File: src/rtl/dct4x4_ctrl_if.sv
// Bundle of the row-input, shared-datapath and coefficient-output signals of dct4x4_ctrl.
// The master modport is the controller side; slave is the surrounding environment.
interface dct4x4_ctrl_if #(
  parameter int unsigned WIDTH_X = 16,
  parameter int unsigned WIDTH_Y = 22
);
  // Residual-row input handshake
  logic                      in_valid;
  logic                      in_ready;
  logic signed [WIDTH_X-1:0] in_x0, in_x1, in_x2, in_x3;
  // Shared butterfly datapath
  logic                      dp_load;
  logic signed [WIDTH_X-1:0] dp_x0, dp_x1, dp_x2, dp_x3;
  logic signed [WIDTH_Y-1:0] dp_y0, dp_y1, dp_y2, dp_y3;
  // Coefficient output stream
  logic                      out_valid;
  logic [1:0]                out_col;
  logic signed [WIDTH_Y-1:0] out_y0, out_y1, out_y2, out_y3;
  logic                      busy;
  logic                      done;

  modport master (
    input  in_valid, in_x0, in_x1, in_x2, in_x3,
    input  dp_y0, dp_y1, dp_y2, dp_y3,
    output in_ready,
    output dp_load, dp_x0, dp_x1, dp_x2, dp_x3,
    output out_valid, out_col, out_y0, out_y1, out_y2, out_y3,
    output busy, done
  );

  modport slave (
    output in_valid, in_x0, in_x1, in_x2, in_x3,
    output dp_y0, dp_y1, dp_y2, dp_y3,
    input  in_ready,
    input  dp_load, dp_x0, dp_x1, dp_x2, dp_x3,
    input  out_valid, out_col, out_y0, out_y1, out_y2, out_y3,
    input  busy, done
  );
endinterface

File: src/rtl/dct4x4_ctrl.sv
// Sequencer for a 2-D 4x4 forward transform on one shared 4-point butterfly datapath.
// Row pass feeds input rows, scales/saturates results into a transpose buffer; column pass
// re-issues buffer columns and streams the coefficients out. One block in flight at a time.
module dct4x4_ctrl #(
  parameter int unsigned WIDTH_X = 16,
  parameter int unsigned WIDTH_Y = 22,
  parameter int unsigned DP_LAT  = 2,
  parameter int unsigned SHIFT1  = 1
) (
  input logic           clk,
  input logic           rst,
  dct4x4_ctrl_if.master bus
);

  typedef enum logic [2:0] {StIdle, StRow, StRowWait, StCol, StColWait} state_e;

  // One entry per datapath load; travels alongside the operand through the datapath.
  typedef struct packed {
    logic       vld;
    logic       is_col;
    logic [1:0] idx;
  } tag_t;

  localparam logic signed [WIDTH_Y:0] RndHalf = (WIDTH_Y+1)'(2 ** (SHIFT1 - 1));
  localparam logic signed [WIDTH_Y:0] SatMax  = (WIDTH_Y+1)'(2 ** (WIDTH_X - 1) - 1);
  localparam logic signed [WIDTH_Y:0] SatMin  = ~SatMax;

  state_e     state_q, state_d;
  logic [2:0] rows_q, rows_d;   // rows accepted in this block
  logic [2:0] cap_q, cap_d;     // row results captured in this block
  logic [1:0] col_q, col_d;     // column being issued

  logic                      row_load_q;
  logic [1:0]                row_idx_q;
  logic signed [WIDTH_X-1:0] row_x_q [4];

  tag_t tag_q [DP_LAT];
  tag_t tag_in, tag_out;

  logic signed [WIDTH_X-1:0] tbuf_q [4][4];

  logic                      out_valid_q, done_q;
  logic [1:0]                out_col_q;
  logic signed [WIDTH_Y-1:0] out_y_q [4];

  logic signed [WIDTH_X-1:0] in_x [4];
  logic signed [WIDTH_Y-1:0] dp_y [4];
  logic signed [WIDTH_X-1:0] dp_x [4];
  logic signed [WIDTH_Y:0]   rnd_sum [4];
  logic signed [WIDTH_Y:0]   rnd_shr [4];
  logic signed [WIDTH_X-1:0] row_sat [4];

  logic in_ready, accept, col_issue, dp_load, row_cap, col_cap;

  assign in_x[0] = bus.in_x0;
  assign in_x[1] = bus.in_x1;
  assign in_x[2] = bus.in_x2;
  assign in_x[3] = bus.in_x3;
  assign dp_y[0] = bus.dp_y0;
  assign dp_y[1] = bus.dp_y1;
  assign dp_y[2] = bus.dp_y2;
  assign dp_y[3] = bus.dp_y3;

  // Reset gates in_ready directly so no row can slip in while rst is held.
  assign in_ready  = !rst && (state_q == StIdle || state_q == StRow) && (rows_q < 3'd4);
  assign accept    = bus.in_valid && in_ready;
  assign col_issue = (state_q == StCol);
  assign dp_load   = row_load_q || col_issue;

  assign tag_in  = '{vld: dp_load, is_col: col_issue, idx: (col_issue ? col_q : row_idx_q)};
  assign tag_out = tag_q[DP_LAT-1];
  assign row_cap = tag_out.vld && !tag_out.is_col;
  assign col_cap = tag_out.vld && tag_out.is_col;

  // Datapath operands: buffered column during COL, otherwise the registered input row.
  always_comb begin
    for (int k = 0; k < 4; k++) begin
      dp_x[k] = col_issue ? tbuf_q[k][col_q] : row_x_q[k];
    end
  end

  // First-stage rounding shift and saturation of the row results back to input width.
  always_comb begin
    for (int k = 0; k < 4; k++) begin
      rnd_sum[k] = {dp_y[k][WIDTH_Y-1], dp_y[k]} + RndHalf;
      rnd_shr[k] = rnd_sum[k] >>> SHIFT1;
      if (rnd_shr[k] > SatMax) begin
        row_sat[k] = SatMax[WIDTH_X-1:0];
      end else if (rnd_shr[k] < SatMin) begin
        row_sat[k] = SatMin[WIDTH_X-1:0];
      end else begin
        row_sat[k] = rnd_shr[k][WIDTH_X-1:0];
      end
    end
  end

  // Next-state and counter logic for the block sequencer.
  always_comb begin
    state_d = state_q;
    rows_d  = rows_q;
    cap_d   = cap_q;
    col_d   = col_q;
    if (accept) begin
      rows_d = rows_q + 3'd1;
    end
    if (row_cap) begin
      cap_d = cap_q + 3'd1;
    end
    unique case (state_q)
      StIdle: begin
        if (accept) state_d = StRow;
      end
      StRow: begin
        if (accept && rows_q == 3'd3) state_d = StRowWait;
      end
      StRowWait: begin
        // Columns start only once the 4th row result is in the buffer.
        if (row_cap && cap_q == 3'd3) state_d = StCol;
      end
      StCol: begin
        col_d = col_q + 2'd1;
        if (col_q == 2'd3) state_d = StColWait;
      end
      StColWait: begin
        // done_q marks the cycle column 3 is visible on the output.
        if (done_q) begin
          state_d = StIdle;
          rows_d  = 3'd0;
          cap_d   = 3'd0;
        end
      end
      default: state_d = StIdle;
    endcase
  end

  // Sequencer state registers.
  always_ff @(posedge clk) begin
    if (rst) begin
      state_q <= StIdle;
      rows_q  <= 3'd0;
      cap_q   <= 3'd0;
      col_q   <= 2'd0;
    end else begin
      state_q <= state_d;
      rows_q  <= rows_d;
      cap_q   <= cap_d;
      col_q   <= col_d;
    end
  end

  // Input row register: an accepted row is presented to the datapath on the next cycle.
  always_ff @(posedge clk) begin
    if (rst) begin
      row_load_q <= 1'b0;
      row_idx_q  <= 2'd0;
      for (int k = 0; k < 4; k++) row_x_q[k] <= '0;
    end else begin
      row_load_q <= accept;
      if (accept) begin
        row_idx_q <= rows_q[1:0];
        for (int k = 0; k < 4; k++) row_x_q[k] <= in_x[k];
      end
    end
  end

  // Tag delay line matching the datapath latency.
  always_ff @(posedge clk) begin
    if (rst) begin
      for (int i = 0; i < DP_LAT; i++) tag_q[i] <= '0;
    end else begin
      tag_q[0] <= tag_in;
      for (int i = 1; i < DP_LAT; i++) tag_q[i] <= tag_q[i-1];
    end
  end

  // Transpose buffer: row results written row-wise, read column-wise.
  always_ff @(posedge clk) begin
    if (rst) begin
      for (int r = 0; r < 4; r++) begin
        for (int k = 0; k < 4; k++) tbuf_q[r][k] <= '0;
      end
    end else if (row_cap) begin
      for (int k = 0; k < 4; k++) tbuf_q[tag_out.idx][k] <= row_sat[k];
    end
  end

  // Coefficient output register; out_y holds between columns.
  always_ff @(posedge clk) begin
    if (rst) begin
      out_valid_q <= 1'b0;
      done_q      <= 1'b0;
      out_col_q   <= 2'd0;
      for (int k = 0; k < 4; k++) out_y_q[k] <= '0;
    end else begin
      out_valid_q <= col_cap;
      done_q      <= col_cap && (tag_out.idx == 2'd3);
      if (col_cap) begin
        out_col_q <= tag_out.idx;
        for (int k = 0; k < 4; k++) out_y_q[k] <= dp_y[k];
      end
    end
  end

  assign bus.in_ready  = in_ready;
  assign bus.dp_load   = dp_load;
  assign bus.dp_x0     = dp_x[0];
  assign bus.dp_x1     = dp_x[1];
  assign bus.dp_x2     = dp_x[2];
  assign bus.dp_x3     = dp_x[3];
  assign bus.out_valid = out_valid_q;
  assign bus.out_col   = out_col_q;
  assign bus.out_y0    = out_y_q[0];
  assign bus.out_y1    = out_y_q[1];
  assign bus.out_y2    = out_y_q[2];
  assign bus.out_y3    = out_y_q[3];
  assign bus.busy      = (state_q != StIdle);
  assign bus.done      = done_q;

endmodule

File: src/flat_wrapper.sv
// flat-port wrapper written by rule: the top's interface ports become plain ports
module dct4x4_ctrl_flat 
#(
  parameter int unsigned WIDTH_X = 16,
  parameter int unsigned WIDTH_Y = 22,
  parameter int unsigned DP_LAT  = 2,
  parameter int unsigned SHIFT1  = 1
)
  (clk, rst, bus_in_valid, bus_in_x0, bus_in_x1, bus_in_x2, bus_in_x3, bus_dp_y0, bus_dp_y1, bus_dp_y2, bus_dp_y3, bus_in_ready, bus_dp_load, bus_dp_x0, bus_dp_x1, bus_dp_x2, bus_dp_x3, bus_out_valid, bus_out_col, bus_out_y0, bus_out_y1, bus_out_y2, bus_out_y3, bus_busy, bus_done);
  dct4x4_ctrl_if #(.WIDTH_X(WIDTH_X), .WIDTH_Y(WIDTH_Y)) bus_i ();
  input logic clk;
  input logic rst;
  input wire logic [$bits(bus_i.in_valid)-1:0] bus_in_valid;
  input wire logic [$bits(bus_i.in_x0)-1:0] bus_in_x0;
  input wire logic [$bits(bus_i.in_x1)-1:0] bus_in_x1;
  input wire logic [$bits(bus_i.in_x2)-1:0] bus_in_x2;
  input wire logic [$bits(bus_i.in_x3)-1:0] bus_in_x3;
  input wire logic [$bits(bus_i.dp_y0)-1:0] bus_dp_y0;
  input wire logic [$bits(bus_i.dp_y1)-1:0] bus_dp_y1;
  input wire logic [$bits(bus_i.dp_y2)-1:0] bus_dp_y2;
  input wire logic [$bits(bus_i.dp_y3)-1:0] bus_dp_y3;
  output wire logic [$bits(bus_i.in_ready)-1:0] bus_in_ready;
  output wire logic [$bits(bus_i.dp_load)-1:0] bus_dp_load;
  output wire logic [$bits(bus_i.dp_x0)-1:0] bus_dp_x0;
  output wire logic [$bits(bus_i.dp_x1)-1:0] bus_dp_x1;
  output wire logic [$bits(bus_i.dp_x2)-1:0] bus_dp_x2;
  output wire logic [$bits(bus_i.dp_x3)-1:0] bus_dp_x3;
  output wire logic [$bits(bus_i.out_valid)-1:0] bus_out_valid;
  output wire logic [$bits(bus_i.out_col)-1:0] bus_out_col;
  output wire logic [$bits(bus_i.out_y0)-1:0] bus_out_y0;
  output wire logic [$bits(bus_i.out_y1)-1:0] bus_out_y1;
  output wire logic [$bits(bus_i.out_y2)-1:0] bus_out_y2;
  output wire logic [$bits(bus_i.out_y3)-1:0] bus_out_y3;
  output wire logic [$bits(bus_i.busy)-1:0] bus_busy;
  output wire logic [$bits(bus_i.done)-1:0] bus_done;
  assign bus_i.in_valid = bus_in_valid;
  assign bus_i.in_x0 = bus_in_x0;
  assign bus_i.in_x1 = bus_in_x1;
  assign bus_i.in_x2 = bus_in_x2;
  assign bus_i.in_x3 = bus_in_x3;
  assign bus_i.dp_y0 = bus_dp_y0;
  assign bus_i.dp_y1 = bus_dp_y1;
  assign bus_i.dp_y2 = bus_dp_y2;
  assign bus_i.dp_y3 = bus_dp_y3;
  assign bus_in_ready = bus_i.in_ready;
  assign bus_dp_load = bus_i.dp_load;
  assign bus_dp_x0 = bus_i.dp_x0;
  assign bus_dp_x1 = bus_i.dp_x1;
  assign bus_dp_x2 = bus_i.dp_x2;
  assign bus_dp_x3 = bus_i.dp_x3;
  assign bus_out_valid = bus_i.out_valid;
  assign bus_out_col = bus_i.out_col;
  assign bus_out_y0 = bus_i.out_y0;
  assign bus_out_y1 = bus_i.out_y1;
  assign bus_out_y2 = bus_i.out_y2;
  assign bus_out_y3 = bus_i.out_y3;
  assign bus_busy = bus_i.busy;
  assign bus_done = bus_i.done;
  dct4x4_ctrl #(.WIDTH_X(WIDTH_X), .WIDTH_Y(WIDTH_Y), .DP_LAT(DP_LAT), .SHIFT1(SHIFT1)) u_core (.clk(clk), .rst(rst), .bus(bus_i));
endmodule
File: config.mk
export PLATFORM = asap7
export DESIGN_NAME = dct4x4_ctrl_flat
export DESIGN_NICKNAME = d
export VERILOG_FILES = /design/src/rtl/dct4x4_ctrl_if.sv /design/src/rtl/dct4x4_ctrl.sv /design/src/flat_wrapper.sv
export SDC_FILE = /design/constraint.sdc
export NUM_CORES = 1
export LEC_CHECK = 0
export BUFFER_PORTS_ARGS = -buffer_cell BUFx3_ASAP7_75t_R
export CAP_MARGIN = 20
export CORE_UTILIZATION = 30
export CORNER = TC
export CTS_BUF_LIST = BUFx16f_ASAP7_75t_R
export CTS_CLUSTER_DIAMETER = 8
export DETAILED_ROUTE_END_ITERATION = 8
export PLACE_DENSITY_LB_ADDON = 0.12
export SLEW_MARGIN = 0
export SYNTH_ARGS = -nofsm -noshare
export SYNTH_HDL_FRONTEND = slang
export SYNTH_SLANG_ARGS = --single-unit
export TNS_END_PERCENT = 1
File: constraint.sdc
# times in ps, capacitances in fF
create_clock -name clk -period 351 [get_ports clk]
set_input_delay 17.55 -clock clk [delete_from_list [all_inputs] [get_ports clk]]
set_output_delay 17.55 -clock clk [all_outputs]
set_load 5 [all_outputs]
==> metrics.txt, run 1 <==
Routed Antenna Nets 0; vias in the first global route 22030; setup TNS -1529 ps; # rows 116; Worst-Margin Slew 220.4 ps; Skew-Pair Late Insertion Delay 81 ps; clk buf depth 3; final wirelength slightly below 10000 um; M3 GRT Util between 10% and 20%; first-pass GRT wire length 13700 um; placed cell area 327.7 um^2; post-DP HPWL ~6700 um; Post-Syn Instances 2254; M4 wire len 766 um; antenna fix cells 0; Yosys reg bits 434; mapped cell area around 300 um^2; crit share post-route 109.3%; WP data required 333 ps; Startpoint Class flip-flop; Max-Slew Margin vs Limit 31.14%; PwrDens 9157 mW/mm^2; GRT Total Usage between 10% and 20%; Top FF cell, synth DFFHQNx1; maximum VDD drop 5.544 mV; crit path capture type primary output; FMAX 2607 MHz; Root Buffer BUFx16f; Die Y 33.58 um; syn_area_per_cell 0.1327 um^2; sequential fraction of the synthesis area 42.30%; Worst Skew ~7.7 ps; Post-route DRC 0; WL/cell 2.933 um; ys async rst share 0%; largest net degree at the start of global routing 69; failing checks negative setup slack; Tmin final about 380 ps; CTS tree done; M4 Resource Use GR 2.645%; crit-path max FO 7; Synthesis Warnings 1; max-cap viol count 0; Starting Density 30.29%; Core Footprint around 1000 um^2; M3 routed WL 4513 um; area grow syn2layout 28.84%; Reg clk slew, reported paths 15 ps; # setup viols final 64; Final Max Tran Viols 0; final hold vios 0; most common cell after layout, fill and taps aside BUFx2; Final Instance Area 385.5 um^2; share of cells above drive strength 1 46.95%; Ports 314; GRT overflow 0; unique cell type count in the Yosys netlist 37; critical path type flip-flop to primary output; Die Wd 33.58 um; Hold Crit Class input pin to flip-flop; most frequent cells in the layout BUFx2, DFFHQNx1, INVx1; layout net count 3122; Final GP Congestion 0.5732; crit path DAT 366 ps; total number of vias 24410; CTS buffer count 38; PortBufs 313; GR peak layer M2; setup ws final -32.53 ps; die area 0.001128 mm^2; 1st-iter DRT viols 526; syn_nets 2409; CTS Sinks 434; Leak Pwr 393.6 nW; outcome finished with violations; DRT M2 WL 4104 um; H-tree levels 2; RSZ-0062 raised after global routing true; Global Route M2 Usage between 20 and 25%; drt pass-1 iters 4; Fill cells between 4000 and 5000; routed vias/inst 7.425
## registers in the layout, summed over array words and instances, names as in the netlist
signal,count
u_core.rows_q,3
u_core.cap_q,3
u_core.bus.out_valid,1
u_core.state_q,3
u_core.bus.out_col,2
u_core.tag_q,8
u_core.bus.done,1
u_core.row_x_q,64
u_core.row_idx_q,2
u_core.row_load_q,1
u_core.tbuf_q,256
u_core.col_q,2
u_core.out_y_q,88
## where the power goes
group	switching (mW)	internal [mW]	total [mW]
registers	0.0213	1.51	1.53
logic	0.218	0.227	0.446
clock network	0.696	0.857	1.55
total	0.936	2.59	3.53
## cell usage after synthesis (all sizes together), types with 44 or more instances
cell type	count	area [um^2]
AND2	44	3.849
AND3	51	4.520
AO21	46	4.024
AO22	90	11.81
AO221	121	18.08
AO32	60	6.998
BUF	183	14.41
DFFHQN	434	126.6
INV	373	16.32
NAND2	153	13.38
OA21	181	18.47
OA211	128	14.93
OAI21	137	15.98
OR3	100	8.748
## per-stage QoR
step / std cells / power [mW] / utilization [%] / hold slack, ps / setup slack (ps)
detailed placement: 2732 / 1.930 / 33.18 / 43.69 / 17.82
global route: 3288 / 3.615 / 39.03 / 4.125 / -45.81
global placement: 2732 / 1.928 / 33.18 / 43.59 / 19.25
floorplan: 2254 / 1.798 / - / 26.68 / 39.64
finish: 3288 / 3.530 / 39.03 / 9.233 / -32.53
CTS: 3282 / 3.544 / 38.80 / 0.01596 / -41.52
## cells by family after synthesis
group | Yosys count | share of synthesized area (%)
AO/OA/AOI/OAI | 787 | 31.33
flip-flops | 434 | 42.30
buffers and inverters | 556 | 10.27
XOR/XNOR | 64 | 3.431
AND/OR/NAND/NOR | 413 | 12.67
## critical path, stage by stage, from the launching register on
cell	delay, ps
DFFHQNx3	77
BUFx6f	29
BUFx12f	20
BUFx4f	26
OA211x2	39
OR3x1	41
OA21x2	24
BUFx6f	20
## per-layer routing
layer,part of all wire (%),vias to the layer above
M2,43,13610
M3,47,1285
M7,0,-
M6,0,0
M1,-,9285
M5,2.7,0
M4,7.9,230
## final timing paths
| kind | start | to | slack, ps | cells after the start |
|---|---|---|---|---|
| min | bus_in_x3[1] | u_core.row_x_q[3][1] | 9 | 5 |
| max | u_core.col_q[0] | bus_dp_x1[14] | -33 | 7 |
| min reg2reg | u_core.tag_q[0][0] | u_core.tag_q[0][4] | 49 | 1 |
| max reg2reg | u_core.state_q[2] | u_core.row_x_q[1][0] | 22 | 7 |
## what timing repair did
item	CTS	global route
hold endpoints to repair	262	0
setup endpoints to repair	64	64
pin swaps	18	34
resized for setup	54	41
gates cloned	3	2
setup buffers	8	6
hold buffers	469	0
## layout make-up
class,count,area (um^2),share of cell area (%)
Sequential cell,434,126.6,32.84
Clock inverter,29,4.709,1.222
Timing Repair Buffer,856,73.67,19.11
Tap cell,291,8.486,2.201
Clock buffer,41,13.15,3.412
Inverter,373,16.36,4.244
Multi-Input combinational cell,1264,142.5,36.97
No activity file was read; power rests on OpenSTA's default activity.
==> inputs of run 2 (changes only) <==
- CORE_MARGIN: not set -> 1
- GPL_TIMING_DRIVEN: not set -> 0
==> run 2 against run 1 <==
  * The run still ends with negative setup slack unresolved
  * Largest cell class unchanged
  * Count of clock-buffer cells in the layout rose by 3
  * Non-clock buffer count increased by 122
  * Largest power group unchanged
  * Setup slack improved by 8.2 ps
==> metrics.txt, run 2 (synthesized netlist as in run 1, its figures left out) <==
outcome finished with violations; failing checks negative setup slack; Root Buffer BUFx16f; Critical R2R Launch u_core.tag_q[0][6]; Hold Crit Depth 5; most frequent cells in the layout BUFx2, DFFHQNx1, INVx1; WP data required between 300 and 400 ps; Largest register FFs 256; register share of total power 41.5%; Worst-Margin Slew 95.73 ps; antenna fix cells 0; Max-Slew Margin vs Limit 70.08%; Die Wd 33.58 um; PwrDens 9305 mW/mm^2; Hold Path End u_core.row_x_q[2][3]; Routed Antenna Nets 0; crit path capture type primary output; Reg clk slew, reported paths 17 ps; Tmin final 375.4 ps; drt pass-1 iters 4; GRT overflow 0; area of the multi-input gates 142.1 um^2; # rows about 120; die area 0.001128 mm^2; Leak Pwr roughly 410 nW; Place WS -18.29 ps; placed cell area 334.7 um^2; first-pass GRT wire length 14200 um; setup ws final -24.37 ps; largest net degree at the start of global routing 21; crit path DAT 358 ps; Ports between 300 and 400; # setup viols final 61; worst reg2reg setup slack ~6 ps; Fill cells 4855; CTS tree done; routed vias/inst 7.355; CTS buffer count approximately 40; Int Power 2.676 mW; GRT Total Usage approximately a tenth; crit share post-route 106.9%; most common cell after layout, fill and taps aside BUFx2; total power between 3 and 4 mW; share of cells above drive strength 1 48.83%; final core utilization 40.17%; part of the power in combinational logic 12.4%; Post-route DRC 0; maximum VDD drop 5.081 mV; Startpoint Class flip-flop; largest reg by FF count u_core.tbuf_q; Sw Ratio between 20 and 30%; biggest regs u_core.tbuf_q x256, u_core.out_y_q x88, u_core.row_x_q x64; PortBufs 309; Die Y 33.58 um; Skew-Pair Late Insertion Delay slightly above 80 ps; max-cap viol count 0; CTS Sinks 434; Worst Skew just under 10 ps; Starting Density 30.29%; total number of vias between 20000 and 30000; Final GP Congestion 0.5820; FMAX about 2700 MHz; vias in the first global route around 23000; hold path startpoint bus_in_x2[3]; crit-path max FO 10; WL/cell roughly 3 um; Final Max Tran Viols 0; final hold slack 8.779 ps; layout net count roughly 3200; final hold vios 0; Reg2Reg Depth 7; reg2reg end u_core.tbuf_q[2][62]; switching power 1.015 mW; area grow syn2layout 32.60%; post-DP HPWL 7624 um; critical path type flip-flop to primary output; Hold Crit Class input pin to flip-flop; 1st-iter DRT viols 590; final wirelength approximately 10000 um; H-tree levels 2; Final Instance Area between 300 and 400 um^2; Core Footprint 987.7 um^2; Seq. cell area 126.6 um^2; RSZ-0062 raised after global routing true; clock group share of total power 46.2%; clk buf depth 3
run 2: cell types whose count changed in the layout (fill, tap and decap cells not counted), sizes merged:
cell	before	now
CKINVDC	8	14
INV	394	391
BUF	897	1022
run 2: timing repair:
action,4_1_cts,5_1_grt
endpoints found under the setup margin,70,135
endpoints found under the hold margin,233,0
pin swaps,13,9
gates cloned,2,0
gates resized for setup,143,33
setup buffers,3,0
hold buffers,481,0
run 2: worst max path at each step:
stage / startpoint / endpoint / slack (ps) / cells after the start
2_1_floorplan: bus_dp_y0[8] / u_core.tbuf_q[1][53] / 40 / 9
3_3_place_gp: bus_dp_y2[1] / u_core.tbuf_q[1][26] / -16 / 10
3_5_place_dp: bus_dp_y2[1] / u_core.tbuf_q[1][26] / -18 / 10
4_1_cts: u_core.col_q[0] / bus_dp_x2[11] / -26 / 8
5_1_grt: u_core.col_q[0] / bus_dp_x2[13] / -34 / 8
6_report: u_core.col_q[0] / bus_dp_x2[13] / -24 / 8
run 2: power groups by stage:
stage	clock network (mW)	registers [mW]	logic, mW
floorplan	0	1.57	0.225
global placement	0	1.57	0.365
detailed placement	0	1.57	0.367
CTS	1.72	1.53	0.454
global route	1.77	1.53	0.477
finish	1.70	1.53	0.457
run 2: routing by layer:
metal	vias to the layer above	track usage [%]	part of all wire [%]	wire (um)
M6	0	0	0	0
M3	1377	21.05	48	4782
M5	0	1.801	2.5	253
M7	-	0	0	0
M1	9538	-	-	-
M4	245	2.802	8.3	829
M2	13970	25.24	42	4169
run 2: final cells by class:
cell class	instances	area share, %
clock buffer	44	3.557
buffer	183	4.535
timing repair buffer	795	16.18
clock inverter	32	1.749
inverter	373	4.127
multi-input combinational	1264	35.81
tap	291	2.139
sequential	434	31.90
run 2: critical path, cell delays in order, from the launching register on:
cell	delay (ps)
DFFHQNx1	55
BUFx6f	27
BUFx12f	25
BUFx6f	26
NAND2x1	10
OA211x2	39
OR3x1	36
OA21x2	22
BUFx3	24
run 2: per-stage QoR:
stage               setup TNS [ps]  std cells
floorplan                        0       2254
global placement            -750.1       2854
detailed placement          -962.5       2854
CTS                          -1430       3416
global route                 -1716       3416
finish                      -928.4       3416
